**config.mk**
```make
export PLATFORM = asap7
export DESIGN_NAME = ptat_a2d_ctrl_flat
export DESIGN_NICKNAME = d
export VERILOG_FILES = /design/src/rtl/ptat_a2d_ctrl_pkg.sv /design/src/rtl/ptat_a2d_ctrl_if.sv /design/src/rtl/ptat_a2d_ctrl_avg.sv /design/src/rtl/ptat_a2d_ctrl.sv /design/src/flat_wrapper.sv
export SDC_FILE = /design/constraint.sdc
export NUM_CORES = 1
export LEC_CHECK = 0
export ABC_AREA = 1
export CAP_MARGIN = 20
export CORE_UTILIZATION = 50
export CORNER = TC
export CTS_CLUSTER_DIAMETER = 5
export CTS_CLUSTER_SIZE = 28
export DETAILED_ROUTE_END_ITERATION = 7
export DONT_BUFFER_PORTS = 1
export PLACE_DENSITY_LB_ADDON = 0.15
export RECOVER_POWER = 50
export SLEW_MARGIN = 20
export SYNTH_ARGS = -nofsm -noshare
export SYNTH_HDL_FRONTEND = slang
export SYNTH_SLANG_ARGS = --single-unit
```
**constraint.sdc**
```tcl
# times in ps, capacitances in fF
create_clock -name clk -period 340 [get_ports clk]
set_input_delay 0 -clock clk [delete_from_list [all_inputs] [get_ports clk]]
set_output_delay 0 -clock clk [all_outputs]
set_load 2 [all_outputs]
```
**src/rtl/ptat_a2d_ctrl_pkg.sv**
```systemverilog
// Shared PTAT A2D definitions: result width and the controller state encoding.
// Also used by the A2D model and the thermal-monitor logic.
package ptat_pkg;
   localparam int A2D_W = 12;

   typedef enum logic [1:0] {IDLE, START, CONV, WAIT} ptat_ctrl_state_t;
endpackage

```
**src/rtl/ptat_a2d_ctrl_if.sv**
```systemverilog
// strt/cmplt handshake between the PTAT A2D controller (master) and the A2D (slave).
interface ptat_a2d_ctrl_if;
   import ptat_pkg::*;

   logic             strt;
   logic             cmplt;
   logic [A2D_W-1:0] a2d;

   modport master (output strt, input cmplt, a2d);
   modport slave  (input strt, output cmplt, a2d);
endinterface

```
**src/rtl/ptat_a2d_ctrl_avg.sv**
```systemverilog
// Round accumulator: sums samples and publishes the truncated mean on the last one.
module ptat_avg
   import ptat_pkg::*;
#(
   parameter int LOG2_AVG = 2
) (
   input  logic             clk,
   input  logic             rst_n,
   input  logic             clr,
   input  logic             add,
   input  logic [A2D_W-1:0] a2d,
   input  logic             last,
   output logic [A2D_W-1:0] temp,
   output logic             temp_vld
);
   localparam int ACC_W = A2D_W + LOG2_AVG;

   logic [ACC_W-1:0] acc_q, acc_d, sum;
   logic [A2D_W-1:0] temp_q, temp_d;
   logic             vld_q, vld_d;

   assign sum = acc_q + ACC_W'(a2d);

   always_comb begin
      acc_d  = acc_q;
      temp_d = temp_q;
      vld_d  = 1'b0;
      if (clr) begin
         acc_d = '0;
      end else if (add) begin
         if (last) begin
            temp_d = A2D_W'(sum >> LOG2_AVG);
            vld_d  = 1'b1;
            acc_d  = '0;
         end else begin
            acc_d = sum;
         end
      end
   end

   always_ff @(posedge clk or negedge rst_n) begin
      if (!rst_n) begin
         acc_q  <= '0;
         temp_q <= '0;
         vld_q  <= 1'b0;
      end else begin
         acc_q  <= acc_d;
         temp_q <= temp_d;
         vld_q  <= vld_d;
      end
   end

   assign temp     = temp_q;
   assign temp_vld = vld_q;
endmodule

```
**src/rtl/ptat_a2d_ctrl.sv**
```systemverilog
// PTAT A2D initiator: runs averaging rounds of 2^LOG2_AVG conversions separated
// by a ROUND_GAP wait, with a sticky error when the A2D fails to answer.
module ptat_a2d_ctrl
   import ptat_pkg::*;
#(
   parameter int LOG2_AVG  = 2,
   parameter int ROUND_GAP = 256,
   parameter int TIMEOUT   = 32
) (
   input  logic                   clk,
   input  logic                   rst_n,
   input  logic                   en,
   input  logic                   clr_err,
   ptat_a2d_ctrl_if.master        a2d_if,
   output logic [A2D_W-1:0]       temp,
   output logic                   temp_vld,
   output logic                   busy,
   output logic                   tmo_err
);
   localparam int CNT_W = LOG2_AVG + 1;
   localparam int GAP_W = $clog2(ROUND_GAP + 1);
   localparam int TMO_W = $clog2(TIMEOUT + 1);

   ptat_ctrl_state_t state_q, state_d;
   logic [CNT_W-1:0] cnt_q, cnt_d;
   logic [GAP_W-1:0] gap_q, gap_d;
   logic [TMO_W-1:0] tmo_cnt_q, tmo_cnt_d;
   logic             strt_q, strt_d, busy_q, busy_d, tmo_err_q, tmo_err_d;
   logic             acc_clr, acc_add, tmo_set, last;

   assign last = (cnt_q == CNT_W'((1 << LOG2_AVG) - 1));

   always_comb begin
      state_d   = state_q;
      cnt_d     = cnt_q;
      gap_d     = '0;
      tmo_cnt_d = tmo_cnt_q;
      acc_clr   = 1'b0;
      acc_add   = 1'b0;
      tmo_set   = 1'b0;
      unique case (state_q)
         IDLE:  if (en) state_d = START;
         START: begin
            tmo_cnt_d = '0;
            state_d   = CONV;
         end
         CONV: begin
            if (a2d_if.cmplt) begin
               if (last) begin
                  acc_add = 1'b1;
                  cnt_d   = '0;
                  state_d = en ? WAIT : IDLE;
               end else if (!en) begin
                  // round abandoned mid-way: drop the partial sum
                  acc_clr = 1'b1;
                  cnt_d   = '0;
                  state_d = IDLE;
               end else begin
                  acc_add = 1'b1;
                  cnt_d   = cnt_q + CNT_W'(1);
                  state_d = START;
               end
            end else if (tmo_cnt_q == TMO_W'(TIMEOUT - 1)) begin
               tmo_set = 1'b1;
               acc_clr = 1'b1;
               cnt_d   = '0;
               state_d = en ? WAIT : IDLE;
            end else begin
               tmo_cnt_d = tmo_cnt_q + TMO_W'(1);
            end
         end
         WAIT: begin
            if (!en)                               state_d = IDLE;
            else if (gap_q == GAP_W'(ROUND_GAP - 1)) state_d = START;
            else                                   gap_d   = gap_q + GAP_W'(1);
         end
         default: state_d = IDLE;
      endcase
      strt_d    = (state_d == START);
      busy_d    = (state_d != IDLE);
      tmo_err_d = tmo_set | (tmo_err_q & ~clr_err);
   end

   always_ff @(posedge clk or negedge rst_n) begin
      if (!rst_n) begin
         state_q   <= IDLE;
         cnt_q     <= '0;
         gap_q     <= '0;
         tmo_cnt_q <= '0;
         strt_q    <= 1'b0;
         busy_q    <= 1'b0;
         tmo_err_q <= 1'b0;
      end else begin
         state_q   <= state_d;
         cnt_q     <= cnt_d;
         gap_q     <= gap_d;
         tmo_cnt_q <= tmo_cnt_d;
         strt_q    <= strt_d;
         busy_q    <= busy_d;
         tmo_err_q <= tmo_err_d;
      end
   end

   ptat_avg #(.LOG2_AVG(LOG2_AVG)) u_avg (
      .clk      (clk),
      .rst_n    (rst_n),
      .clr      (acc_clr),
      .add      (acc_add),
      .a2d      (a2d_if.a2d),
      .last     (last),
      .temp     (temp),
      .temp_vld (temp_vld)
   );

   assign a2d_if.strt = strt_q;
   assign busy        = busy_q;
   assign tmo_err     = tmo_err_q;
endmodule
```
**src/flat_wrapper.sv**
```systemverilog
// flat-port wrapper written by rule: the top's interface ports become plain ports
module ptat_a2d_ctrl_flat import ptat_pkg::*;
#(
   parameter int LOG2_AVG  = 2,
   parameter int ROUND_GAP = 256,
   parameter int TIMEOUT   = 32
)
  (clk, rst_n, en, clr_err, temp, temp_vld, busy, tmo_err, a2d_if_strt, a2d_if_cmplt, a2d_if_a2d);
  ptat_a2d_ctrl_if a2d_if_i ();
  input  logic clk;
  input  logic rst_n;
  input  logic en;
  input  logic clr_err;
  output logic [A2D_W-1:0] temp;
  output logic temp_vld;
  output logic busy;
  output logic tmo_err;
  output wire logic [$bits(a2d_if_i.strt)-1:0] a2d_if_strt;
  input wire logic [$bits(a2d_if_i.cmplt)-1:0] a2d_if_cmplt;
  input wire logic [$bits(a2d_if_i.a2d)-1:0] a2d_if_a2d;
  assign a2d_if_strt = a2d_if_i.strt;
  assign a2d_if_i.cmplt = a2d_if_cmplt;
  assign a2d_if_i.a2d = a2d_if_a2d;
  ptat_a2d_ctrl #(.LOG2_AVG(LOG2_AVG), .ROUND_GAP(ROUND_GAP), .TIMEOUT(TIMEOUT)) u_core (.clk(clk), .rst_n(rst_n), .en(en), .clr_err(clr_err), .a2d_if(a2d_if_i), .temp(temp), .temp_vld(temp_vld), .busy(busy), .tmo_err(tmo_err));
endmodule
```
Word level (Yosys, flattened, before mapping):

Index checks and enable logic that the tools add are counted.

* $add $sub $neg: 4
* multipliers: 0
* div/mod/pow operators: 0
* magnitude comparators: 0
* eq/ne operators: 9
* shifts and indexed selects: 0
* mux-type cells: 36
* bitwise gates (word level): 4
* reduce and logical (&&, ||, !) cells: 8

Operators by type and width (number)
* 14-bit two-way mux: 3
* 9-bit two-way mux: 3
* 1-bit two-way mux: 15
* 14-bit by 12-bit adder with 14-bit output: 1
* 2-bit two-way mux: 7
* 3-bit two-way mux: 4
* 6-bit two-way mux: 2
* 6-bit case mux with 2 select lines: 1
* 9-bit by 1-bit adder with 9-bit output, second input constant: 1
* 9-bit by 8-bit == test with 1-bit output, second input constant: 1
* 2-bit case mux with 4 select lines: 1
* 2-bit nonzero test: 4
* 6-bit by 1-bit adder with 6-bit output, second input constant: 1
* 6-bit by 5-bit == test with 1-bit output, second input constant: 1
* 3-bit AND reduction: 2
* 2-bit by 1-bit == test with 1-bit output, second input constant: 2
* 2-bit == test, second input constant: 2
* 2-bit != test, second input constant: 2
* 3-bit by 1-bit adder with 3-bit output, second input constant: 1
* 3-bit by 2-bit == test with 1-bit output, second input constant: 1
* 2-bit logical NOT: 1
* 1-bit NOT: 2
* 2-bit AND reduction: 1
* 1-bit bitwise AND: 1
* 1-bit OR: 1

* register bits: 50
* bits in latches: 0
* RAM bits: 0
* ROM bits: 0
* bits of input ports: 17
* output and inout bits: 16
* logic and storage cells: 71
* memories: 0

Logic depth before layout (Yosys ltp):

Gate-level depths: netlist of run 1.

* depth in word-level cells: 6
* mapped depth: 11
* gate-level depth less buffers: 11

By module:

From an unflattened synthesis of run 1, not the netlist that was laid out.

* cells, all modules: 368
* area, all modules: 50.155 µm²

Modules (own cells, without submodules)
* ptat_avg: instances 1, cells each 240, area each 31.114 µm², seq. area each 10.235 µm²
* ptat_a2d_ctrl: instances 1, cells each 128, area each 19.041 µm², seq. area each 8.719 µm²

Worst setup path before layout of run 1:

No wires, ideal clock.

* kind: flip-flop to flip-flop
* from: register u_core.u_avg.acc_q[0]
* to: register u_core.u_avg.acc_q[12]
* library setup time: 26.9 ps
* arrival time: 262.4 ps
* required time: 313.1 ps
* setup slack: 50.7 ps
* cell stages (with the launch flop): 11
* path buffers: 0
* path through: DFFASRHQNx1 -> NOR2x1 -> FAx1 -> INVx1 -> NAND2x1 -> AOI21x1 -> NAND3x1 -> INVx1 -> OAI21x1 -> NAND2x1 -> OAI21x1

* cells in the longest elaborated chain, start to end: 4

RTL lines
* from (decl): RTL line ptat_a2d_ctrl_avg.sv:18 `logic [ACC_W-1:0] acc_q, acc_d, sum;`
* from (signal assigned): RTL line ptat_a2d_ctrl_avg.sv:43 `acc_q <= '0;`
* from (signal assigned): RTL line ptat_a2d_ctrl_avg.sv:47 `acc_q <= acc_d;`
* 14-bit by 12-bit adder with 14-bit output: RTL line ptat_a2d_ctrl_avg.sv:22 `assign sum = acc_q + ACC_W'(a2d);`
* 14-bit two-way mux: RTL line ptat_a2d_ctrl_avg.sv:31 `if (last) begin`
* 14-bit two-way mux: RTL line ptat_a2d_ctrl_avg.sv:30 `end else if (add) begin`
* 14-bit two-way mux: RTL line ptat_a2d_ctrl_avg.sv:28 `if (clr) begin`

Every way passes these cells. The select of a mux whose other input is x is not followed.
A chain may end at the register's enable or synchronous reset.

Worst setup path in the final report of run 1:

* from: register u_core.tmo_cnt_q[1]
* to: register u_core.strt_q, in the netlist u_core.a2d_if.strt

* cells in the longest elaborated chain, start to end: 5

RTL lines
* from (decl): RTL line ptat_a2d_ctrl.sv:27 `logic [TMO_W-1:0] tmo_cnt_q, tmo_cnt_d;`
* from (signal assigned): RTL line ptat_a2d_ctrl.sv:97 `tmo_cnt_q <= tmo_cnt_d;`
* 6-bit by 5-bit == test with 1-bit output: RTL line ptat_a2d_ctrl.sv:63 `end else if (tmo_cnt_q == TMO_W'(TIMEOUT - 1)) begin`
* 2-bit two-way mux: RTL line ptat_a2d_ctrl.sv:63
* 2-bit two-way mux: RTL line ptat_a2d_ctrl.sv:48 `if (a2d_if.cmplt) begin`
* 2-bit case mux with 4 select lines: RTL line ptat_a2d_ctrl.sv:41 `unique case (state_q)`
* 2-bit by 1-bit == test with 1-bit output: RTL line ptat_a2d_ctrl.sv:79 `strt_d = (state_d == START);`
* via u_core.strt_d: RTL line ptat_a2d_ctrl.sv:28 `logic strt_q, strt_d, busy_q, busy_d, tmo_err_q, tmo_err_d;`
* to (signal assigned): RTL line ptat_a2d_ctrl.sv:98 `strt_q <= strt_d;`
* to (decl): RTL line ptat_a2d_ctrl.sv:28

The timed path passes the listed nets, and every way through them passes these cells.

==> reports/metrics.yaml, run 1 <==
outcome:
  status: "finished clean"
setup_path:
  path_buf_inv: 4
  critical-path-max-stage-delay_ps: 80
  crit_fanout: 4
  path_delay_family: "simple AND/OR/NAND/NOR gates"
  arrival_ps: 365
  crit_required_ps: 380
  startpoint_type: "flip-flop"
  path_cells: "NOR2x2 -> AND3x2 -> NAND2x1 -> NOR2x2 -> INVx2 -> NAND2x2 -> NAND2x2 -> INVx2 -> NAND2x2 -> BUFx2 -> NOR2x2 -> BUFx2"
  slowest_stage: "DFFASRHQNx1"
  crit_type: "flip-flop to flip-flop"
  crit_path_end_kind: "flip-flop"
clock_tree:
  numClockSinks: 50
  postCtsResizedCells: 0
  htree_levels: 2
  cts_tree: "built"
  numCtsBuffers: 5
  clk_pin_slew_ps: 44
  cts_setup_buffers: 0
  cts_buffer_depth: 2
  cts_hold_buf: 41
  clkLatencyLatePin_ps: 56
  cts_root_buf: "BUFx2"
floorplan:
  die_area_um2: 143.5
  num_rows: 36
  start_util_pct: 51.56
  core_region_area_um2: 96.58
  die_w_um: 11.98
  num_io_pins: 33
  die_y_um: 11.98
cells_and_area:
  nNetsFinal: 486
  fin_cells: 540
  fin_util_pct: 59.65
  diodes: 0
  nFillCells: 541
  drive_gt1_share_pct: 25.00
  area_growth_syn_to_layout_pct: 15.69
timing:
  setup_slack_ps: 15.91
  rsz0062_at_grt: "false"
  skew_ps: 5.680
  fmax_ghz: 3.086
  slew_viol_final: 0
  maxSlewHeadroom_pct: 38.75
  setup_viol: 0
  setup_tns_ps: 0
  finalHoldViolCount: 0
  finalCritPeriodShare_pct: 95.32
  post-route-min-period_ps: 324.1
  worst_pin_slew_ps: 196.0
synth:
  netlist-cell-type-count: 32
  yosys.area.top_type_share_pct: 38.07
  ys_ff_latch: 50
  syn_area_um2: 49.79
  yosys-top-cells-area: "DFFASRHQNx1 (38%), NOR2x1 (8.1%), AOI21x1 (7.7%)"
  syn_avg_cell_area_um2: 0.1342
  synth_area_leader_cell: "DFFASRHQNx1"
  synthCells: 371
  ys_seq_area_share_pct: 38.07
  ys_warn_count: 1
global_route:
  track_usage_pct: 7.168
  grt_pass1_wl_um: 1394
  grt.overflow.total: 0
  grt_pass1_vias: 3015
  grt_max_degree: 46
route:
  drc: 0
  wire_per_inst_um: 1.493
  drt_wl_total_um: 806
  vias: 3209
  drt_iter0_drc: 47
  vias_per_cell: 5.943
  firstDrtPassIters: 3
  ant_nets: 0
power:
  ir_drop_mv: 3.874
  p_leak_nw: 37.16
  p_per_area_mw_per_mm2: 14040
  total_power_uw: 808.8
hold_path:
  min_path_type: "input port to flip-flop"
flow_run:
  drv_cap: 0
placed_design:
  place_inst: 490
  dp_hpwl_um: 627.8
  dp_slack_ps: 50.64
  port-buffer-count: 0
  gp_congestion: 0.5073
sequential cells by signal, summed over array words and instances (netlist names):
name / flops
u_core.gap_q: 9
u_core.u_avg.acc_q: 14
u_core.u_avg.temp: 12
u_core.busy: 1
u_core.tmo_cnt_q: 6
u_core.cnt_q: 3
u_core.state_q: 2
u_core.u_avg.temp_vld: 1
u_core.tmo_err: 1
u_core.a2d_if.strt: 1
cells in the mapped netlist (all sizes together):
| cell type | number |
|---|---|
| AO21 | 9 |
| OR4 | 1 |
| FA | 1 |
| NAND3 | 6 |
| OAI22 | 12 |
| AO32 | 1 |
| AOI22 | 2 |
| OR3 | 2 |
| AOI21 | 33 |
| XOR2 | 19 |
| OA21 | 6 |
| NOR3 | 6 |
| OAI21 | 25 |
| AND2 | 13 |
| XNOR2 | 3 |
| TIEHI | 1 |
| AND3 | 8 |
| BUF | 7 |
| NAND2 | 33 |
| OA211 | 1 |
| DFFASRHQN | 50 |
| OR2 | 1 |
| NOR2 | 51 |
| INV | 80 |
layer usage:
layer | up-vias | routed length (um) | track usage [%]
M3 | 86 | 405 | 14.34
M1 | 1295 | - | -
M7 | - | 0 | 0
M5 | 0 | 24 | 1.796
M2 | 1798 | 334 | 17.03
M4 | 30 | 42 | 1.846
M6 | 0 | 0 | 0
worst paths after layout:
| kind | cells past startpoint | startpoint | slack (ps) | end |
|---|---|---|---|---|
| setup / recovery | 12 | u_core.tmo_cnt_q[1]$_DFFE_PN0P_ | 16 | u_core.a2d_if.strt$_DFF_PN0_ |
| hold / removal | 7 | a2d_if_a2d[10] | 0.4 | u_core.u_avg.acc_q[11]$_DFFE_PN0P_ |
| setup reg to reg | 12 | u_core.tmo_cnt_q[1]$_DFFE_PN0P_ | 16 | u_core.a2d_if.strt$_DFF_PN0_ |
| hold reg to reg | 1 | u_core.gap_q[7]$_DFF_PN0_ | 56 | u_core.gap_q[7]$_DFF_PN0_ |
| max in group asynchronous | 4 | rst_n | 234 | u_core.gap_q[5]$_DFF_PN0_ |
| min in group asynchronous | 3 | rst_n | 6 | u_core.u_avg.temp[7]$_DFFE_PN0P_ |
worst reg2reg max path: cells and delay by family, from the launching register on:
family	cells	stage delay [ps]
buffers and inverters	4	76
AND/OR/NAND/NOR	8	152
flip-flops	1	80
power breakdown:
group / total (mW) / switching, mW / internal, mW
Clock: 0.0790 / 0.0527 / 0.0263
Combinational: 0.476 / 0.284 / 0.192
Sequential: 0.254 / 0.0407 / 0.213
metrics by stage:
| stage | hold WS [ps] | area (um2) |
|---|---|---|
| after global routing | 0.4651 | 57.61 |
| after global placement | -20.25 | 53.86 |
| final | 0.3579 | 57.61 |
| after floorplan | -21.16 | 51.93 |
| after CTS | 0.1090 | 57.46 |
| after detailed placement | -20.31 | 53.86 |
kinds of logic after synthesis:
group                    count (synthesis)  synth area share, %
XOR/XNOR                                22                7.086
AND/OR/NAND/NOR                        121                24.98
flip-flops                              50                38.07
AO/OA/AOI/OAI                           89                20.97
adder cells (fa/ha/maj)                  1               0.4100
buffers and inverters                   87                8.404
other                                    1              0.08785
cell usage in the layout (no fill, tap or decap), drive strengths merged:
cell,count
AND2,13
AND3,8
AO21,9
AO32,1
AOI21,33
AOI22,2
BUF,54
DFFASRHQN,50
FA,1
INV,81
NAND2,33
NAND3,6
NOR2,51
NOR3,6
OA21,6
OA211,1
OAI21,25
OAI22,12
OR2,1
OR3,2
OR4,1
TIEHI,50
XNOR2,3
XOR2,19
layout make-up:
| cell class | instances | area [um2] | area share [%] |
|---|---|---|---|
| tie | 50 | 2.187 | 3.797 |
| clock buffer | 6 | 0.5395 | 0.9365 |
| multi-input combinational | 233 | 26.61 | 46.19 |
| timing repair buffer | 48 | 3.572 | 6.201 |
| sequential | 50 | 18.95 | 32.90 |
| inverter | 80 | 3.572 | 6.201 |
| clock inverter | 1 | 0.07290 | 0.1266 |
| tap | 72 | 2.100 | 3.645 |
(Power assumes the default switching activity.)
==> inputs of run 2 (changes only) <==
--- a/config.mk
+++ b/config.mk
@@ -17,3 +17,3 @@
 export RECOVER_POWER = 50
-export SLEW_MARGIN = 20
+export SLEW_MARGIN = 30
 export SYNTH_ARGS = -nofsm -noshare
==> constraint.sdc (replaced) <==
# times in ps, capacitances in fF
create_clock -name clk -period 340 [get_ports clk]
set_input_delay 34 -clock clk [delete_from_list [all_inputs] [get_ports clk]]
set_output_delay 34 -clock clk [all_outputs]
set_load 2 [all_outputs]
==> reports/metrics.yaml, run 2 (synthesized netlist as in run 1, its figures left out) <==
setup_path:
  worst_path_most_repeated_cell: "NAND2x2"
  crit_required_ps: 385
  path_buf_inv: 4
  crit_fanout: 4
  slowest_stage: "DFFASRHQNx1"
  critical-path-max-stage-delay_ps: 80
  startpoint_type: "flip-flop"
  crit_path_end_kind: "flip-flop"
  path_cells: "NOR2x2 -> AND3x2 -> NAND2x1 -> NOR2x2 -> INVx2 -> NAND2x2 -> NAND2x2 -> INVx2 -> NAND2x2 -> BUFx2 -> INVx1"
  crit_type: "flip-flop to flip-flop"
  arrival_ps: 346
  reg2reg_to: "u_core.state_q[0]$_DFF_PN0_"
  path_delay_family: "simple AND/OR/NAND/NOR gates"
  rr_startpoint: "u_core.tmo_cnt_q[1]$_DFFE_PN0P_"
  rr_worst_depth: 11
  r2r_slack_ps: 40
power:
  p_per_area_mw_per_mm2: 14050
  ir_drop_mv: 3.834
  p_leak_nw: 35.08
  total_power_uw: 782.0
timing:
  finalHoldViolCount: 0
  worst_pin_slew_ps: 109.3
  setup_tns_ps: 0
  post-route-min-period_ps: 300.4
  fmax_ghz: 3.329
  rsz0062_at_grt: "false"
  skew_ps: 5.422
  slew_viol_final: 0
  maxSlewHeadroom_pct: 65.86
  finalHoldWorstSlack_ps: 7.066
  finalCritPeriodShare_pct: 88.36
  setup_viol: 0
global_route:
  grt_pass1_wl_um: 1351
  grt_max_degree: 51
  track_usage_pct: 6.971
  grt.overflow.total: 0
  grt_pass1_vias: 2911
cells_and_area:
  final_cell_mix: "INVx1 (75), DFFASRHQNx1 (50), TIEHIx1 (50)"
  largest_reg_flops: 14
  nNetsFinal: 459
  drive_gt1_share_pct: 20.41
  final_common_cell: "INVx1"
  regMostFlops: "u_core.u_avg.acc_q"
  fin_util_pct: 57.61
  diodes: 0
  area_growth_syn_to_layout_pct: 11.74
hold_path:
  hold_start: "a2d_if_a2d[1]"
  hold_path_depth: 3
  holdPathEnd: "u_core.u_avg.acc_q[1]$_DFFE_PN0P_"
  min_path_type: "input port to flip-flop"
clock_tree:
  numClockSinks: 50
  numCtsBuffers: 5
  clkLatencyLatePin_ps: 56
  cts_buffer_depth: 2
  cts_root_buf: "BUFx2"
  htree_levels: 2
  cts_tree: "built"
  cts_setup_buffers: 0
  clk_pin_slew_ps: 43
route:
  drc: 0
  drt_wl_total_um: 787
  m3_wirelength_um: 389
  drt_iter0_drc: 46
  wire_per_inst_um: 1.534
  wl_m4_um: 55
  firstDrtPassIters: 2
  ant_nets: 0
  vias: 3168
  wl_m2_um: 315
  vias_per_cell: 6.175
placed_design:
  port-buffer-count: 0
  dp_hpwl_um: 627.8
  gp_congestion: 0.5073
floorplan:
  die_y_um: 11.98
  num_rows: 36
  start_util_pct: 51.56
  num_io_pins: 33
  die_area_um2: 143.5
  core_region_area_um2: 96.58
  die_w_um: 11.98
outcome:
  status: "finished clean"
flow_run:
  drv_cap: 0
## run 2: repair_timing
action | 4_1_cts | 5_1_grt
resized for setup | 0 | 0
hold buffers | 10 | 4
hold endpoints to repair | 64 | 13
## run 2: area by class of cell
class / count / area, um2
well taps: 72 / 2.100
fillers: 533 / 40.94
clock buffers: 6 / 0.5395
clock inverters: 1 / 0.07290
repair buffers: 21 / 1.604
flip-flops and latches: 50 / 18.95
inverters: 80 / 3.572
tie cells: 50 / 2.187
multi-input cells: 233 / 26.61
## run 2: power breakdown
part / switching (mW) / leakage (nW) / internal (mW) / total [mW]
clock network: 0.0527 / 0.657 / 0.0262 / 0.0789
logic: 0.276 / 26.6 / 0.173 / 0.450
registers: 0.0405 / 7.80 / 0.213 / 0.253
## run 2: routing by layer
layer	up-vias	global-route usage [%]	share of wire, %
M1	1241	-	-
M2	1748	16.24	40
M3	148	13.97	49
M4	31	1.901	7.0
M5	0	1.964	3.4
M6	0	0	0
M7	-	0	0
## run 2: how the worst max path moves through the flow
stage                                           start                                 end  depth (start not counted)
detailed placement    u_core.tmo_cnt_q[1]$_DFFE_PN0P_   u_core.u_avg.acc_q[5]$_DFFE_PN0P_                          8
finish                u_core.tmo_cnt_q[1]$_DFFE_PN0P_         u_core.state_q[0]$_DFF_PN0_                         11
global placement      u_core.tmo_cnt_q[1]$_DFFE_PN0P_   u_core.u_avg.acc_q[5]$_DFFE_PN0P_                          8
floorplan           u_core.u_avg.acc_q[0]$_DFFE_PN0P_  u_core.u_avg.acc_q[12]$_DFFE_PN0P_                         10
global route          u_core.tmo_cnt_q[1]$_DFFE_PN0P_         u_core.state_q[0]$_DFF_PN0_                         11
CTS                   u_core.tmo_cnt_q[1]$_DFFE_PN0P_         u_core.state_q[0]$_DFF_PN0_                         11
## run 2: worst register-to-register path, stage by stage, from the launching register on
cell	delay, ps
DFFASRHQNx1	80
NOR2x2	21
AND3x2	37
NAND2x1	18
NOR2x2	20
INVx2	16
NAND2x2	17
NAND2x2	18
INVx2	17
NAND2x2	16
BUFx2	23
INVx1	8
## run 2: per-stage QoR
stage	std cells	cell area, um2	setup slack, ps
2_1_floorplan	420	51.93	50.75
3_3_place_gp	490	53.86	54.50
3_5_place_dp	490	53.86	50.64
4_1_cts	507	55.20	40.37
5_1_grt	513	55.64	27.77
6_report	513	55.64	39.57
==> inputs of run 3 (changes only) <==
Settings changed: PLACE_DENSITY set to 0.65, PLACE_DENSITY_LB_ADDON 0.15 to unset.
==> reports/metrics.yaml, run 3 (synthesized netlist as in run 1, its figures left out) <==
outcome:
  status: "finished clean"
cells_and_area:
  largest_reg_flops: 14
  nFillCells: 531
  regMostFlops: "u_core.u_avg.acc_q"
  fin_util_pct: 57.50
  final_cell_mix: "INVx1 (75), DFFASRHQNx1 (50), TIEHIx1 (50)"
  diodes: 0
  final_common_cell: "INVx1"
  nNetsFinal: 458
  area_growth_syn_to_layout_pct: 11.54
  drive_gt1_share_pct: 20.41
clock_tree:
  cts_tree: "built"
  clkLatencyLatePin_ps: 56
  cts_root_buf: "BUFx2"
  cts_setup_buffers: 0
  numCtsBuffers: 5
  numClockSinks: 50
  cts_buffer_depth: 2
  htree_levels: 2
  clk_pin_slew_ps: 44
setup_path:
  path_cells: "NOR2x2 -> AND3x2 -> NAND2x1 -> NOR2x2 -> INVx2 -> NAND2x2 -> NAND2x2 -> INVx2 -> NAND2x2 -> BUFx2 -> NOR2x2"
  startpoint_type: "flip-flop"
  critical-path-max-stage-delay_ps: 79
  crit_type: "flip-flop to flip-flop"
  crit_path_end_kind: "flip-flop"
  crit_required_ps: 381
  arrival_ps: 341
  slowest_stage: "DFFASRHQNx1"
  crit_fanout: 4
power:
  p_leak_nw: 34.91
  p_per_area_mw_per_mm2: 13990
  ir_drop_mv: 3.512
timing:
  rsz0062_at_grt: "false"
  worst_pin_slew_ps: 102.9
  skew_ps: 6.264
  maxSlewHeadroom_pct: 67.83
  finalCritPeriodShare_pct: 88.37
  post-route-min-period_ps: 300.5
  finalHoldViolCount: 0
  setup_viol: 0
  fmax_ghz: 3.328
  setup_tns_ps: 0
  slew_viol_final: 0
global_route:
  track_usage_pct: 6.903
  grt.overflow.total: 0
  grt_pass1_vias: 2972
  grt_pass1_wl_um: 1353
  grt_max_degree: 51
flow_run:
  drv_cap: 0
route:
  drt_wl_total_um: 779
  ant_nets: 0
  drt_iter0_drc: 25
  wire_per_inst_um: 1.519
  drc: 0
  vias_per_cell: 6.018
  vias: 3087
  firstDrtPassIters: 4
floorplan:
  die_w_um: 11.98
  die_area_um2: 143.5
  core_region_area_um2: 96.58
  num_rows: 36
  num_io_pins: 33
  start_util_pct: 51.56
  die_y_um: 11.98
placed_design:
  dp_hpwl_um: 637.5
  gp_congestion: 0.5197
  port-buffer-count: 0
hold_path:
  min_path_type: "input port to asynchronous set/reset pin"
[run 3: critical path, delay by kind of cell (launching register included)]
family | cells | cell delay, ps
AND/OR/NAND/NOR | 8 | 148
flip-flops | 1 | 79
buffers and inverters | 3 | 56
[run 3: final timing paths]
path | start | endpoint | slack, ps | depth (start not counted)
max in group asynchronous | rst_n | u_core.u_avg.temp[2]$_DFFE_PN0P_ | 286 | 3
worst max-delay path | u_core.tmo_cnt_q[1]$_DFFE_PN0P_ | u_core.a2d_if.strt$_DFF_PN0_ | 40 | 11
worst max register to register | u_core.tmo_cnt_q[1]$_DFFE_PN0P_ | u_core.a2d_if.strt$_DFF_PN0_ | 40 | 11
worst min register to register | u_core.gap_q[7]$_DFF_PN0_ | u_core.gap_q[7]$_DFF_PN0_ | 56 | 1
min in group clk | a2d_if_cmplt | u_core.cnt_q[0]$_DFFE_PN0P_ | 8 | 3
worst min-delay path | rst_n | u_core.gap_q[4]$_DFF_PN0_ | 8 | 3
[run 3: what timing repair did]
action                    CTS  global route
hold buffers               11             2
hold endpoints to repair   64            11
resized for setup           0             0
[run 3: through the flow]
step                      power, mW  setup WS, ps  instances  hold slack, ps  cell area, um2
final                        0.7769         39.53        513           7.710           55.54
after global routing         0.8145         25.15        513           4.855           55.54
after CTS                    0.7825         37.60        509           5.608           55.24
after detailed placement     0.7015         52.04        490           13.73           53.86
after global placement       0.6999         54.46        490           13.63           53.86
after floorplan              0.6588         50.75        420           12.84           51.93
[run 3: power breakdown]
| group | internal (mW) | switching, mW |
|---|---|---|
| Clock | 0.0220 | 0.0523 |
| Sequential | 0.213 | 0.0403 |
| Combinational | 0.173 | 0.276 |
[run 3: routing by layer]
| layer | wire (um) | track usage, % | vias to the layer above |
|---|---|---|---|
| M7 | 0 | 0 | - |
| M6 | 0 | 0 | 0 |
| M5 | 23 | 1.712 | 0 |
| M4 | 51 | 2.009 | 26 |
| M3 | 402 | 14.47 | 116 |
| M2 | 302 | 15.40 | 1706 |
| M1 | - | - | 1239 |
[run 3: layout make-up]
type	count	area, um2	share of cell area [%]
multi-input combinational	233	26.61	47.91
sequential	50	18.95	34.13
inverter	80	3.572	6.432
tie	50	2.187	3.938
tap	72	2.100	3.781
timing repair buffer	20	1.531	2.757
clock buffer	7	0.5103	0.9189
clock inverter	1	0.07290	0.1313
